[config.mk]
export PLATFORM = asap7
export DESIGN_NAME = bt_radio_seq
export DESIGN_NICKNAME = d
export VERILOG_FILES = /design/src/rtl/bt_radio_pkg.sv /design/src/rtl/bt_radio_settle_cnt.sv /design/src/rtl/bt_radio_seq.sv
export SDC_FILE = /design/constraint.sdc
export NUM_CORES = 1
export LEC_CHECK = 0
export BUFFER_PORTS_ARGS = -buffer_cell BUFx4_ASAP7_75t_R
export CORE_MARGIN = 1.5
export CORE_UTILIZATION = 25
export CORNER = BC
export CTS_BUF_LIST = BUFx2_ASAP7_75t_R
export DETAILED_ROUTE_END_ITERATION = 6
export PLACE_DENSITY = 0.41
export SLEW_MARGIN = 20
export SYNTH_ARGS = -nofsm -noshare
export SYNTH_HDL_FRONTEND = slang
export SYNTH_SLANG_ARGS = --single-unit
[constraint.sdc]
# times in ps, capacitances in fF
create_clock -name clk_6M -period 230 [get_ports clk_6M]
set_input_delay 46 -clock clk_6M [delete_from_list [all_inputs] [get_ports clk_6M]]
set_output_delay 46 -clock clk_6M [all_outputs]
set_load 5 [all_outputs]
[src/rtl/bt_radio_pkg.sv]
// Shared types and constants for the BT radio sequencer.
//   state_e : sequencer FSM states (IDLE -> LOAD -> SETTLE -> ACTIVE -> IDLE)
//   dir_e   : burst direction latched with the request
//   CHAN_W  : channel index width (freq = 2402 + k MHz)
//   MAX_CHAN: highest legal channel index
package bt_radio_pkg;

    localparam int unsigned CHAN_W   = 7;
    localparam int unsigned MAX_CHAN = 78;

    typedef enum logic [1:0] {
        IDLE   = 2'd0,
        LOAD   = 2'd1,
        SETTLE = 2'd2,
        ACTIVE = 2'd3
    } state_e;

    typedef enum logic {
        DIR_TX = 1'b0,
        DIR_RX = 1'b1
    } dir_e;

endpackage

[src/rtl/bt_radio_settle_cnt.sv]
// Loadable saturating down-counter with a terminal flag.
// Ports:
//   clk_i      - clock
//   rst_i      - asynchronous reset, active high (counter clears to 0)
//   load_i     - load load_val_i this cycle (has priority over en_i)
//   load_val_i - value to load
//   en_i       - count down by one; holds at 0, never wraps
//   done_o     - counter is at 0
module bt_radio_settle_cnt #(
    parameter int unsigned WIDTH = 4
) (
    input  logic             clk_i,
    input  logic             rst_i,
    input  logic             load_i,
    input  logic [WIDTH-1:0] load_val_i,
    input  logic             en_i,
    output logic             done_o
);

    logic [WIDTH-1:0] cnt_q, cnt_d;

    always_comb begin
        cnt_d = cnt_q;
        if (load_i) begin
            cnt_d = load_val_i;
        end else if (en_i && (cnt_q != '0)) begin
            cnt_d = cnt_q - WIDTH'(1);
        end
    end

    always_ff @(posedge clk_i or posedge rst_i) begin
        if (rst_i) begin
            cnt_q <= '0;
        end else begin
            cnt_q <= cnt_d;
        end
    end

    assign done_o = (cnt_q == '0);

endmodule

[src/rtl/bt_radio_seq.sv]
// BT radio sequencer: accepts TX/RX burst requests on a channel, pulses the frequency
// load, waits out the PLL settle time, then enables the radio TX or RX path and moves
// bits between baseband and radio. One burst in flight at a time.
// Optional feature: define BT_RX_TIMEOUT_EN to close an RX window automatically after
// RX_TIMEOUT_CYC enabled cycles (rx_timeout_p pulses); otherwise RX stays open until
// stop_req and rx_timeout_p is held at 0.
// Ports:
//   clk_6M, rst                 - 6 MHz clock, asynchronous active-high reset
//   tx_req, rx_req, stop_req    - 1-cycle request pulses; chan sampled with tx/rx_req
//   bb_txbit, radio_rxbit       - data bits from baseband / radio
//   k, rxk                      - channel to radio; rxk = k only while rxen
//   loadfreq_p                  - 1-cycle frequency load pulse
//   txen, rxen, ready, busy     - radio enables, burst active, not idle
//   txbitin, bb_rxbit           - registered data bits to radio / baseband
//   err_p, rx_timeout_p         - illegal channel reject, RX window expiry
// All outputs are registered.
module bt_radio_seq #(
    parameter int unsigned PLL_SETTLE_CYC = 600,
    parameter int unsigned RX_TIMEOUT_CYC = 1500,
    parameter int unsigned MAX_CHAN       = bt_radio_pkg::MAX_CHAN
) (
    input  logic                            clk_6M,
    input  logic                            rst,
    input  logic                            tx_req,
    input  logic                            rx_req,
    input  logic                            stop_req,
    input  logic [bt_radio_pkg::CHAN_W-1:0] chan,
    input  logic                            bb_txbit,
    input  logic                            radio_rxbit,
    output logic [bt_radio_pkg::CHAN_W-1:0] k,
    output logic [bt_radio_pkg::CHAN_W-1:0] rxk,
    output logic                            loadfreq_p,
    output logic                            txen,
    output logic                            rxen,
    output logic                            txbitin,
    output logic                            bb_rxbit,
    output logic                            busy,
    output logic                            ready,
    output logic                            err_p,
    output logic                            rx_timeout_p
);

    import bt_radio_pkg::*;

    localparam int unsigned SETTLE_W = $clog2(PLL_SETTLE_CYC + 1);

    if (PLL_SETTLE_CYC < 1 || RX_TIMEOUT_CYC < 1 || MAX_CHAN >= (1 << CHAN_W))
    begin : g_param_check
        $error("bt_radio_seq: illegal parameter combination");
    end

    state_e              state_q, state_d;
    dir_e                dir_q, dir_d;
    logic [CHAN_W-1:0]   k_q, k_d;
    logic [CHAN_W-1:0]   rxk_q, rxk_d;
    logic                loadfreq_p_q, loadfreq_p_d;
    logic                txen_q, txen_d;
    logic                rxen_q, rxen_d;
    logic                txbitin_q, txbitin_d;
    logic                bb_rxbit_q, bb_rxbit_d;
    logic                busy_q, busy_d;
    logic                ready_q, ready_d;
    logic                err_p_q, err_p_d;
    logic                rx_timeout_p_q, rx_timeout_p_d;
    logic                settle_done;
    logic                win_done;

    // Loaded during LOAD with PLL_SETTLE_CYC-1 so that done is seen on the last of
    // PLL_SETTLE_CYC SETTLE cycles and the enables rise on the following edge.
    bt_radio_settle_cnt #(
        .WIDTH (SETTLE_W)
    ) u_settle_cnt (
        .clk_i      (clk_6M),
        .rst_i      (rst),
        .load_i     (state_q == LOAD),
        .load_val_i (SETTLE_W'(PLL_SETTLE_CYC - 1)),
        .en_i       (state_q == SETTLE),
        .done_o     (settle_done)
    );

`ifdef BT_RX_TIMEOUT_EN
    localparam int unsigned WIN_W = $clog2(RX_TIMEOUT_CYC + 1);

    // Held loaded through SETTLE, counts while the RX window is open.
    bt_radio_settle_cnt #(
        .WIDTH (WIN_W)
    ) u_win_cnt (
        .clk_i      (clk_6M),
        .rst_i      (rst),
        .load_i     (state_q == SETTLE),
        .load_val_i (WIN_W'(RX_TIMEOUT_CYC - 1)),
        .en_i       ((state_q == ACTIVE) && (dir_q == DIR_RX)),
        .done_o     (win_done)
    );
`else
    assign win_done = 1'b0;
`endif

    always_comb begin
        state_d        = state_q;
        dir_d          = dir_q;
        k_d            = k_q;
        loadfreq_p_d   = 1'b0;
        err_p_d        = 1'b0;
        rx_timeout_p_d = 1'b0;

        unique case (state_q)
            IDLE: begin
                if (tx_req || rx_req) begin
                    if (chan > CHAN_W'(MAX_CHAN)) begin
                        err_p_d = 1'b1;
                    end else begin
                        state_d      = LOAD;
                        k_d          = chan;
                        // TX wins when both requests arrive together
                        dir_d        = tx_req ? DIR_TX : DIR_RX;
                        loadfreq_p_d = 1'b1;
                    end
                end
            end
            LOAD: begin
                state_d = SETTLE;
            end
            SETTLE: begin
                if (stop_req) begin
                    state_d = IDLE;
                end else if (settle_done) begin
                    state_d = ACTIVE;
                end
            end
            ACTIVE: begin
                // stop_req has priority over a same-cycle window expiry
                if (stop_req) begin
                    state_d = IDLE;
                end else if ((dir_q == DIR_RX) && win_done) begin
                    state_d        = IDLE;
                    rx_timeout_p_d = 1'b1;
                end
            end
            default: begin
                state_d = IDLE;
            end
        endcase

        // Registered outputs follow the next state so they line up with it.
        txen_d     = (state_d == ACTIVE) && (dir_d == DIR_TX);
        rxen_d     = (state_d == ACTIVE) && (dir_d == DIR_RX);
        ready_d    = txen_d | rxen_d;
        busy_d     = (state_d != IDLE);
        rxk_d      = rxen_d ? k_d : '0;
        txbitin_d  = txen_d & bb_txbit;
        bb_rxbit_d = rxen_d & radio_rxbit;
    end

    always_ff @(posedge clk_6M or posedge rst) begin
        if (rst) begin
            state_q        <= IDLE;
            dir_q          <= DIR_TX;
            k_q            <= '0;
            rxk_q          <= '0;
            loadfreq_p_q   <= 1'b0;
            txen_q         <= 1'b0;
            rxen_q         <= 1'b0;
            txbitin_q      <= 1'b0;
            bb_rxbit_q     <= 1'b0;
            busy_q         <= 1'b0;
            ready_q        <= 1'b0;
            err_p_q        <= 1'b0;
            rx_timeout_p_q <= 1'b0;
        end else begin
            state_q        <= state_d;
            dir_q          <= dir_d;
            k_q            <= k_d;
            rxk_q          <= rxk_d;
            loadfreq_p_q   <= loadfreq_p_d;
            txen_q         <= txen_d;
            rxen_q         <= rxen_d;
            txbitin_q      <= txbitin_d;
            bb_rxbit_q     <= bb_rxbit_d;
            busy_q         <= busy_d;
            ready_q        <= ready_d;
            err_p_q        <= err_p_d;
            rx_timeout_p_q <= rx_timeout_p_d;
        end
    end

    assign k            = k_q;
    assign rxk          = rxk_q;
    assign loadfreq_p   = loadfreq_p_q;
    assign txen         = txen_q;
    assign rxen         = rxen_q;
    assign txbitin      = txbitin_q;
    assign bb_rxbit     = bb_rxbit_q;
    assign busy         = busy_q;
    assign ready        = ready_q;
    assign err_p        = err_p_q;
    assign rx_timeout_p = rx_timeout_p_q;

endmodule
==> Yosys cells after proc, flatten, opt, wreduce, memory -nomap -nowiden <==
Cells that the tools add are included.
{ "word_totals": {"reg_bits": 35, "latchBits": 0, "ramBits": 0, "rom_bits": 0, "elab_cells": 54, "n_memories": 0} }
{ "op_classes": {"add_sub_neg": 1, "mul": 0, "n_div": 0, "order_cmp": 1, "n_eq_ne": 4, "shifts": 0, "muxes": 22, "bitwise": 4, "reduce_logical": 9} }
{ "ops": {"columns": ["cell", "n"], "rows": [
  ["7-bit two-way mux", 4],
  ["10-bit two-way mux", 2],
  ["10-bit logical NOT", 1],
  ["1-bit two-way mux", 10],
  ["2-bit two-way mux", 5],
  ["10-bit nonzero test", 1],
  ["10-bit by 1-bit subtractor with 10-bit output, second input constant", 1],
  ["2-bit case mux with 4 select lines", 1],
  ["7-bit greater-than comparator, second input constant", 1],
  ["2-bit equality test, second input constant", 3],
  ["2-bit nonzero test", 2],
  ["1-bit logical AND", 3],
  ["1-bit bitwise AND", 2],
  ["2-bit by 1-bit equality test with 1-bit output, second input constant", 1],
  ["2-bit logical NOT", 1],
  ["1-bit logical OR", 1],
  ["1-bit NOT", 1],
  ["1-bit bitwise OR", 1]
]} }

==> Depth between registers and ports, before layout <==
Gate-level depths: netlist (run 1).
{ "logic_depth": {"ltp_word": 7, "ltp_mapped": 7, "mapped_depth_nobuf": 4} }

==> Cells and area by module <==
From an unflattened synthesis (run 1), not the netlist that was laid out.
{ "unflattened": {"cells_unflattened": 175, "hier_area_um2": 26.390} }
{ "by_module_without_submodules": {"columns": ["mod", "n_inst", "cells_per_inst", "area_per_inst_um2"], "rows": [
  ["bt_radio_seq", 1, 104, 15.615],
  ["bt_radio_settle_cnt", 1, 71, 10.775]
]} }

==> Least setup slack after synthesis (run 1) <==
OpenSTA, ideal clock, no wires.
{ "synth_timing": {"kind": "flip-flop to flip-flop", "from": "register u_settle_cnt.cnt_q[0]", "to": "register rxk_q[2], in the netlist rxk[2]", "setup_time_ps": 14.9, "arrival_time_ps": 191.2, "required_time_ps": 215.1, "path_slack_ps": 23.8, "stages_incl_launch_ff": 6, "n_path_buf": 1, "cell_sequence": "DFFASRHQNx1 > AND4x2 > AND5x2 > OA211x2 > BUFx6f > AND4x2"} }
{ "synth_between": {"elab_chain_len": 7} }
{ "synth_rtl": {"columns": ["item", "line_no", "text"], "rows": [
  ["from (decl)", "bt_radio_settle_cnt.sv:20", "logic [WIDTH-1:0] cnt_q, cnt_d;"],
  ["from (signal assigned)", "bt_radio_settle_cnt.sv:35", "cnt_q <= cnt_d;"],
  ["10-bit logical NOT", "bt_radio_settle_cnt.sv:39", "assign done_o = (cnt_q == '0);"],
  ["2-bit two-way mux", "bt_radio_seq.sv:127", "end else if (settle_done) begin"],
  ["2-bit two-way mux", "bt_radio_seq.sv:125", "if (stop_req) begin"],
  ["2-bit case mux with 4 select lines", "bt_radio_seq.sv:107", "unique case (state_q)"],
  ["2-bit equality test", "bt_radio_seq.sv:147", "rxen_d = (state_d == ACTIVE) && (dir_d == DIR_RX);"],
  ["1-bit logical AND", "bt_radio_seq.sv:147", null],
  ["7-bit two-way mux", "bt_radio_seq.sv:150", "rxk_d = rxen_d ? k_d : '0;"],
  ["via rxk_d[2]", "bt_radio_seq.sv:55", "logic [CHAN_W-1:0] rxk_q, rxk_d;"],
  ["to (signal assigned)", "bt_radio_seq.sv:174", "rxk_q <= rxk_d;"],
  ["to (decl)", "bt_radio_seq.sv:55", null]
]} }
The timed path passes the listed nets, and every way through them passes these cells.
A chain may end at the register's enable or synchronous reset.

==> Final worst setup path (run 1) <==
{ "layout_timing": {"from": "register u_settle_cnt.cnt_q[2]", "to": "register rxk_q[3], in the netlist rxk[3]"} }
Same word-level chain as after synthesis.

==> qor.yml, run 1 <==
routing:
  drt_iter0_markers: 42
  wirelength_um: 553
  wire_per_inst_um: 1.68
  drtAntennaViolNets: 0
  via_per_inst: 5.50
  drc: 0
  dr.pass1.iters: 4
  num_vias: 1809
yosys:
  synth-simple-area-share: 0.247
  synth_compound_area_frac: 0.137
  ys_ff_latch: 35
  synthAdderAreaFrac: 0
  synth-xor-area-share: 0
  synth_top_area_frac: 0.514
  yosys_warnings: 1
  ys_async_sr_fraction: 1.00
  synth_area_sq_um: 25.8
  yosysSeqAreaShare: 0.514
  ys.flop_type: "DFFASRHQNx1"
  ys_top_cells_by_count: "INVx1 (39), DFFASRHQNx1 (35), AND4x2 (13)"
  synth_most_common_cell: "INVx1"
  yosysTopAreaCell: "DFFASRHQNx1"
  synth_cell_types: 31
  synthCells: 176
  synth_comb_area_leader: "simple AND/OR/NAND/NOR gates"
  yosys-top-cells-area: "DFFASRHQNx1 (51%), INVx1 (6.6%), AND4x2 (5.9%)"
  avgSynthCellArea_sq_um: 0.147
final_layout:
  final_core_util: 0.333
  final_cells: 329
  drive_gt1_frac: 0.376
  nets: 268
  multi_input_area_sq_um: 9.90
  num-fill-cells: 513
  antennaDiodeCount: 0
  syn_to_final_growth_pct: 30.4
  layout.area.seq_sq_um: 13.3
critical_path:
  crit_arrival_ps: 231
  cpMostUsedCell: "AND4x2"
  startpoint: "u_settle_cnt.cnt_q[2]"
  rr_endpoint: "rxk[3]"
  worstSetupStartpointType: "flop"
  r2r_slack_ps: 25
  critPathKind: "flop to flop"
  max_stage_delay_ps: 56
  worstPathCellList: "AND4x2 -> AND5x2 -> OA211x2 -> AND4x2"
  crit_required_ps: 256
  end_kind: "flop"
  cpMaxStageDelayCell: "DFFASRHQNx1"
  timing.rr.start: "u_settle_cnt.cnt_q[2]"
  path_depth: 4
  r2r_cells: 4
  path_delay_family: "simple AND/OR/NAND/NOR gates"
  path_max_fanout: 13
  endpoint: "rxk[3]"
  crit_buf_inv: 0
sta:
  rsz0062_at_grt: "false"
  setup_viol: 0
  fin_skew_ps: 3.54
  period_minus_slack_ps: 205
  post-route-period-util: 0.892
  drv_slew: 0
  max_freq_ghz: 4.87
  setup_tns_ps: 0
  finalHoldViolations: 0
  max_slew_margin: 0.734
  worstMarginPinSlew_ps: 85.1
cts:
  clock_latency_ps: 40
  h-tree-depth: 2
  cts_buffer_depth: 2
  ctsResizeCount: 0
  clk_pin_slew_worst_paths_ps: 27
  cts-root-buf: "BUFx2"
  cts_setup_buffers: 0
  cts_hold_buf: 0
  cts_buffers: 5
  cts.sinks: 35
  cts_tree: "done"
global_route:
  gr-total-overflow: 0
  grt_pass1_vias: 1670
  groute.usage.overall: 0.0398
  grt_pass1_wl_um: 886
  grt_max_degree: 36
placement:
  port_buffers: 35
  gp_congestion: 0.516
  detailed_place_hpwl_um: 414
  dp.cells: 321
pwr:
  vdd.ir_drop.worst_mv: 4.90
  net-switching-power_w: 0.000389
  internal_power_w: 0.000516
  fin_total_pwr_w: 0.000904
  leakagePower_nw: 16.2
  p_per_area_nw_per_um2: 26900
  swShare: 0.430
  power_frac_seq: 0.335
  power_frac_comb: 0.529
  clockPowerShare: 0.136
run:
  timing.max_cap.violations: 0
die:
  num_rows: 37
  die_h_um: 13.2
  dieArea_sq_um: 173
  design.core.area_sq_um: 101
  ioPinCount: 37
  start_util: 0.256
  fp.dieW_um: 13.2
min_path:
  min_path_type: "input port to flop"
  hp-start: "radio_rxbit"
status:
  outcome: "finished, final reports clean"
-- state kept, by name, summed over array words and instances, names as in the netlist --
| signal | count |
|---|---|
| txen | 1 |
| rxk | 7 |
| busy | 1 |
| txbitin | 1 |
| dir_q | 1 |
| rxen | 1 |
| ready | 1 |
| err_p | 1 |
| loadfreq_p | 1 |
| k | 7 |
| bb_rxbit | 1 |
| state_q | 2 |
| u_settle_cnt.cnt_q | 10 |
-- layout make-up --
| class | count | area share |
|---|---|---|
| tie | 36 | 0.0468 |
| inverter | 39 | 0.0507 |
| timing repair buffer | 45 | 0.132 |
| sequential | 35 | 0.394 |
| tap | 74 | 0.0642 |
| clock buffer | 6 | 0.0130 |
| clock inverter | 2 | 0.00433 |
| multi-input combinational | 92 | 0.294 |
-- worst min path at each step --
stage / endpoint / slack (ps) / cells after the start
after CTS: bb_rxbit / 17 / 2
final: bb_rxbit / 18 / 2
after global routing: bb_rxbit / 15 / 2
after floorplan: k[6] / 41 / 1
after global placement: k[6] / 44 / 1
after detailed placement: k[6] / 43 / 1
-- layer usage --
layer / GRT usage / vias up / routed length, um / share of wire
M7: 0 / - / 0 / 0
M6: 0 / 0 / 0 / 0
M5: 0.0187 / 0 / 26 / 0.047
M4: 0.0151 / 24 / 40 / 0.072
M3: 0.0690 / 91 / 243 / 0.44
M2: 0.0939 / 989 / 243 / 0.44
M1: - / 705 / - / -
-- stage by stage --
stage                     area [sq um]  hold WS, ps  setup slack [ps]
after floorplan                   27.3         40.6              23.8
after global placement            33.1         44.1              31.7
after detailed placement          33.1         43.4              28.6
after CTS                         33.6         17.3              24.7
after global routing              33.6         14.7              20.6
final                             33.6         18.4              24.8
-- cell usage in the layout, fill, tap and decap left out --
master and instances:
BUFx3 10, BUFx4 35, NOR2x1 4, OAI21x1 5
OR4x2 2, INVx4 1, OR4x1 2, AND5x1 2
AND3x4 1, OA21x2 4, AND5x2 1, TIELOx1 1
DFFASRHQNx1 35, BUFx2 6, AOI211x1 1, AND4x2 13
AO32x1 1, OR5x1 1, AOI22x1 3, AND4x1 2
OA211x2 6, INVx2 1, OR2x2 5, NAND3x1 3
AOI21x1 2, NAND2x1 4, AO21x1 10, AND2x2 11
OR3x1 3, INVx1 39, TIEHIx1 35, AND3x1 6
-- power groups by stage --
stage | sequential, W | combinational, W | clock [W]
floorplan | 0.000310 | 0.000367 | 0
global route | 0.000307 | 0.000503 | 0.000135
finish | 0.000303 | 0.000479 | 0.000123
global placement | 0.000310 | 0.000485 | 0
detailed placement | 0.000310 | 0.000482 | 0
CTS | 0.000304 | 0.000484 | 0.000128
-- kinds of logic after synthesis --
group                  after synthesis
other                                2
AND/OR/NAND/NOR                     60
buffers and inverters               47
flip-flops                          35
AO/OA/AOI/OAI                       32
Power figures use the tool's default switching activity.
==> run 2, diff against run 1 <==
Settings changed: PLACE_DENSITY 0.41 to 0.42, SLEW_MARGIN 20 to 10.
Clock period 230 ps to 170 ps, I/O delays scaled along.
==> run 2 against run 1 <==
Via count grew 5.3%. Count of clock-buffer cells in the layout is the same. Non-clock buffer count grew 25. Total power grew 49%. The run now ends with negative setup slack unresolved. Largest power group unchanged. Die area is the same. Maximum frequency grew 18%. First-iteration DRC count grew 40%. Sequential cell count is the same.
==> qor.yml, run 2 (synthesis gave the netlist of run 1 again) <==
cts:
  cts.sinks: 35  # unchanged
  h-tree-depth: 2  # unchanged
  cts-root-buf: "BUFx2"
  cts_tree: "done"
  clk_pin_slew_worst_paths_ps: 25  # -2 ps
  cts_buffer_depth: 2  # unchanged
  cts_buffers: 5  # unchanged
  cts_hold_buf: 0  # unchanged
  clock_latency_ps: 39  # about the same
global_route:
  grt_max_degree: 36  # unchanged
  grt_pass1_wl_um: 962  # +8.6%
  groute.usage.overall: 0.0428  # +0.00294
  grt_pass1_vias: 1940  # +16%
  gr-total-overflow: 0  # unchanged
critical_path:
  max_stage_delay_ps: 46  # -10 ps
  worstPathCellList: "AND4x2 -> AND5x2 -> OA211x2 -> AND4x2"
  cpMostUsedCell: "AND4x2"
  cpMaxStageDelayCell: "DFFASRHQNx1"
  path_max_fanout: 7  # -6
  end_kind: "flop"
  crit_arrival_ps: 200  # -31 ps
  critPathKind: "flop to flop"
  crit_required_ps: 196  # -60 ps
  worstSetupStartpointType: "flop"
die:
  start_util: 0.256  # unchanged
  die_h_um: 13.2  # unchanged
  fp.dieW_um: 13.2  # unchanged
  num_rows: 37  # unchanged
  ioPinCount: 37  # unchanged
  dieArea_sq_um: 173  # unchanged
  design.core.area_sq_um: 101  # unchanged
placement:
  place_area_sq_um: 35.3  # +6.8%
  place_worst_setup_slack_ps: -8.26  # -36.9 ps
  port_buffers: 35  # unchanged
  detailed_place_hpwl_um: 449  # +8.3%
  gp_congestion: 0.536  # +3.7%
  dp.cells: 344  # +7.2%
final_layout:
  regMostFlops: "u_settle_cnt.cnt_q"
  drive_gt1_frac: 0.441  # +0.0648
  layout_common_cells: "INVx1 (38), DFFASRHQNx1 (35), TIEHIx1 (35), BUFx4 (35), BUFx3 (31)"
  syn_to_final_growth_pct: 41.5
  nets: 294  # +9.7%
  largest_reg_flops: 10  # unchanged
  final_cells: 355  # +7.9%
  antennaDiodeCount: 0  # unchanged
  final_common_cell: "INVx1"
  final_core_util: 0.362  # +0.0283
  stdcell_area_sq_um: 36.5  # +8.5%
pwr:
  fin_total_pwr_w: 0.00135  # +49%
  vdd.ir_drop.worst_mv: 9.10  # +86%
  leakagePower_nw: 19.6  # +21%
  p_per_area_nw_per_um2: 36900  # +37%
sta:
  post-route-period-util: 1.02  # +0.133
  rsz0062_at_grt: "true"
  period_minus_slack_ps: 174  # -30.9 ps
  finalHoldViolations: 0  # unchanged
  max_slew_margin: 0.723  # -0.0111
  worstMarginPinSlew_ps: 88.7  # +3.54 ps
  drv_slew: 0  # unchanged
  setup_viol: 9  # +9
  layout_setup_ws_ps: -4.22  # -29.1 ps
  max_freq_ghz: 5.74  # +18%
  fin_skew_ps: 2.93  # -0.607 ps
routing:
  drc: 0  # unchanged
  drt_iter0_markers: 59  # +40%
  wire_per_inst_um: 1.67  # -0.62%
  num_vias: 1905  # +5.3%
  dr.pass1.iters: 2  # -2
  drtAntennaViolNets: 0  # unchanged
  via_per_inst: 5.37  # -2.4%
  wirelength_um: 593  # +7.2%
status:
  violations: "negative setup slack"
  outcome: "finished, violations left"
run:
  timing.max_cap.violations: 0  # unchanged
min_path:
  min_path_type: "input port to flop"
==> run 2: cell count changes in the layout (fill, tap and decap cells not counted), sizes merged <==
cell   previous run  this run
BUF              51        76
OA211             6         7
==> run 2: what timing repair did <==
item / CTS / global route
setup buffers: 0 / 2
setup endpoints to repair: 13 / 21
cloned: 1 / 0
resized for setup: 0 / 6
pin swaps: 2 / 5
==> run 2: stage by stage <==
| step | setup TNS (ps) | hold slack (ps) |
|---|---|---|
| finish | -28.4 | 7.25 |
| global route | -76.6 | 4.15 |
| CTS | -40.3 | 6.27 |
| detailed placement | -52.8 | 43.2 |
| global placement | -44.0 | 43.9 |
| floorplan | -273 | 32.8 |
==> run 2: where the power goes <==
group | internal, W | switching [W] | total (W)
clock network | 0.0000530 | 0.000112 | 0.000165
registers | 0.000363 | 0.0000426 | 0.000406
logic | 0.000372 | 0.000403 | 0.000775
total | 0.000788 | 0.000558 | 0.00135
==> run 2: final timing paths <==
check	start	to	slack, ps	cells past startpoint
max in group asynchronous	rst	u_settle_cnt.cnt_q[5]	122	3
hold / removal	radio_rxbit	bb_rxbit	7	2
hold reg to reg	k[6]	k[6]	43	1
min in group asynchronous	rst	u_settle_cnt.cnt_q[1]	22	3
setup reg to reg	u_settle_cnt.cnt_q[1]	rxk[1]	-4	4
setup / recovery	u_settle_cnt.cnt_q[1]	rxk[1]	-4	4
==> run 2: critical path: cells and delay by family (launching register included) <==
kind	cells	cell delay, ps
AND/OR/NAND/NOR	3	84
flip-flops	1	46
AO/OA/AOI/OAI	1	30
==> run 2: routing by layer <==
metal | GRT usage | vias to the layer above | routed length, um
M2 | 0.0842 | 1061 | 238
M7 | 0 | - | 0
M5 | 0.0123 | 0 | 18
M3 | 0.0914 | 57 | 303
M1 | - | 760 | -
M6 | 0 | 0 | 0
M4 | 0.0194 | 27 | 32
==> run 2: cell type report <==
type / instances / area, sq um
fill: 541 / 64.4
sequential: 35 / 13.3
multi-input combinational: 93 / 10.3
timing repair buffer: 70 / 6.84
tap: 74 / 2.16
inverter: 39 / 1.74
tie: 36 / 1.57
clock buffer: 6 / 0.437
clock inverter: 2 / 0.146
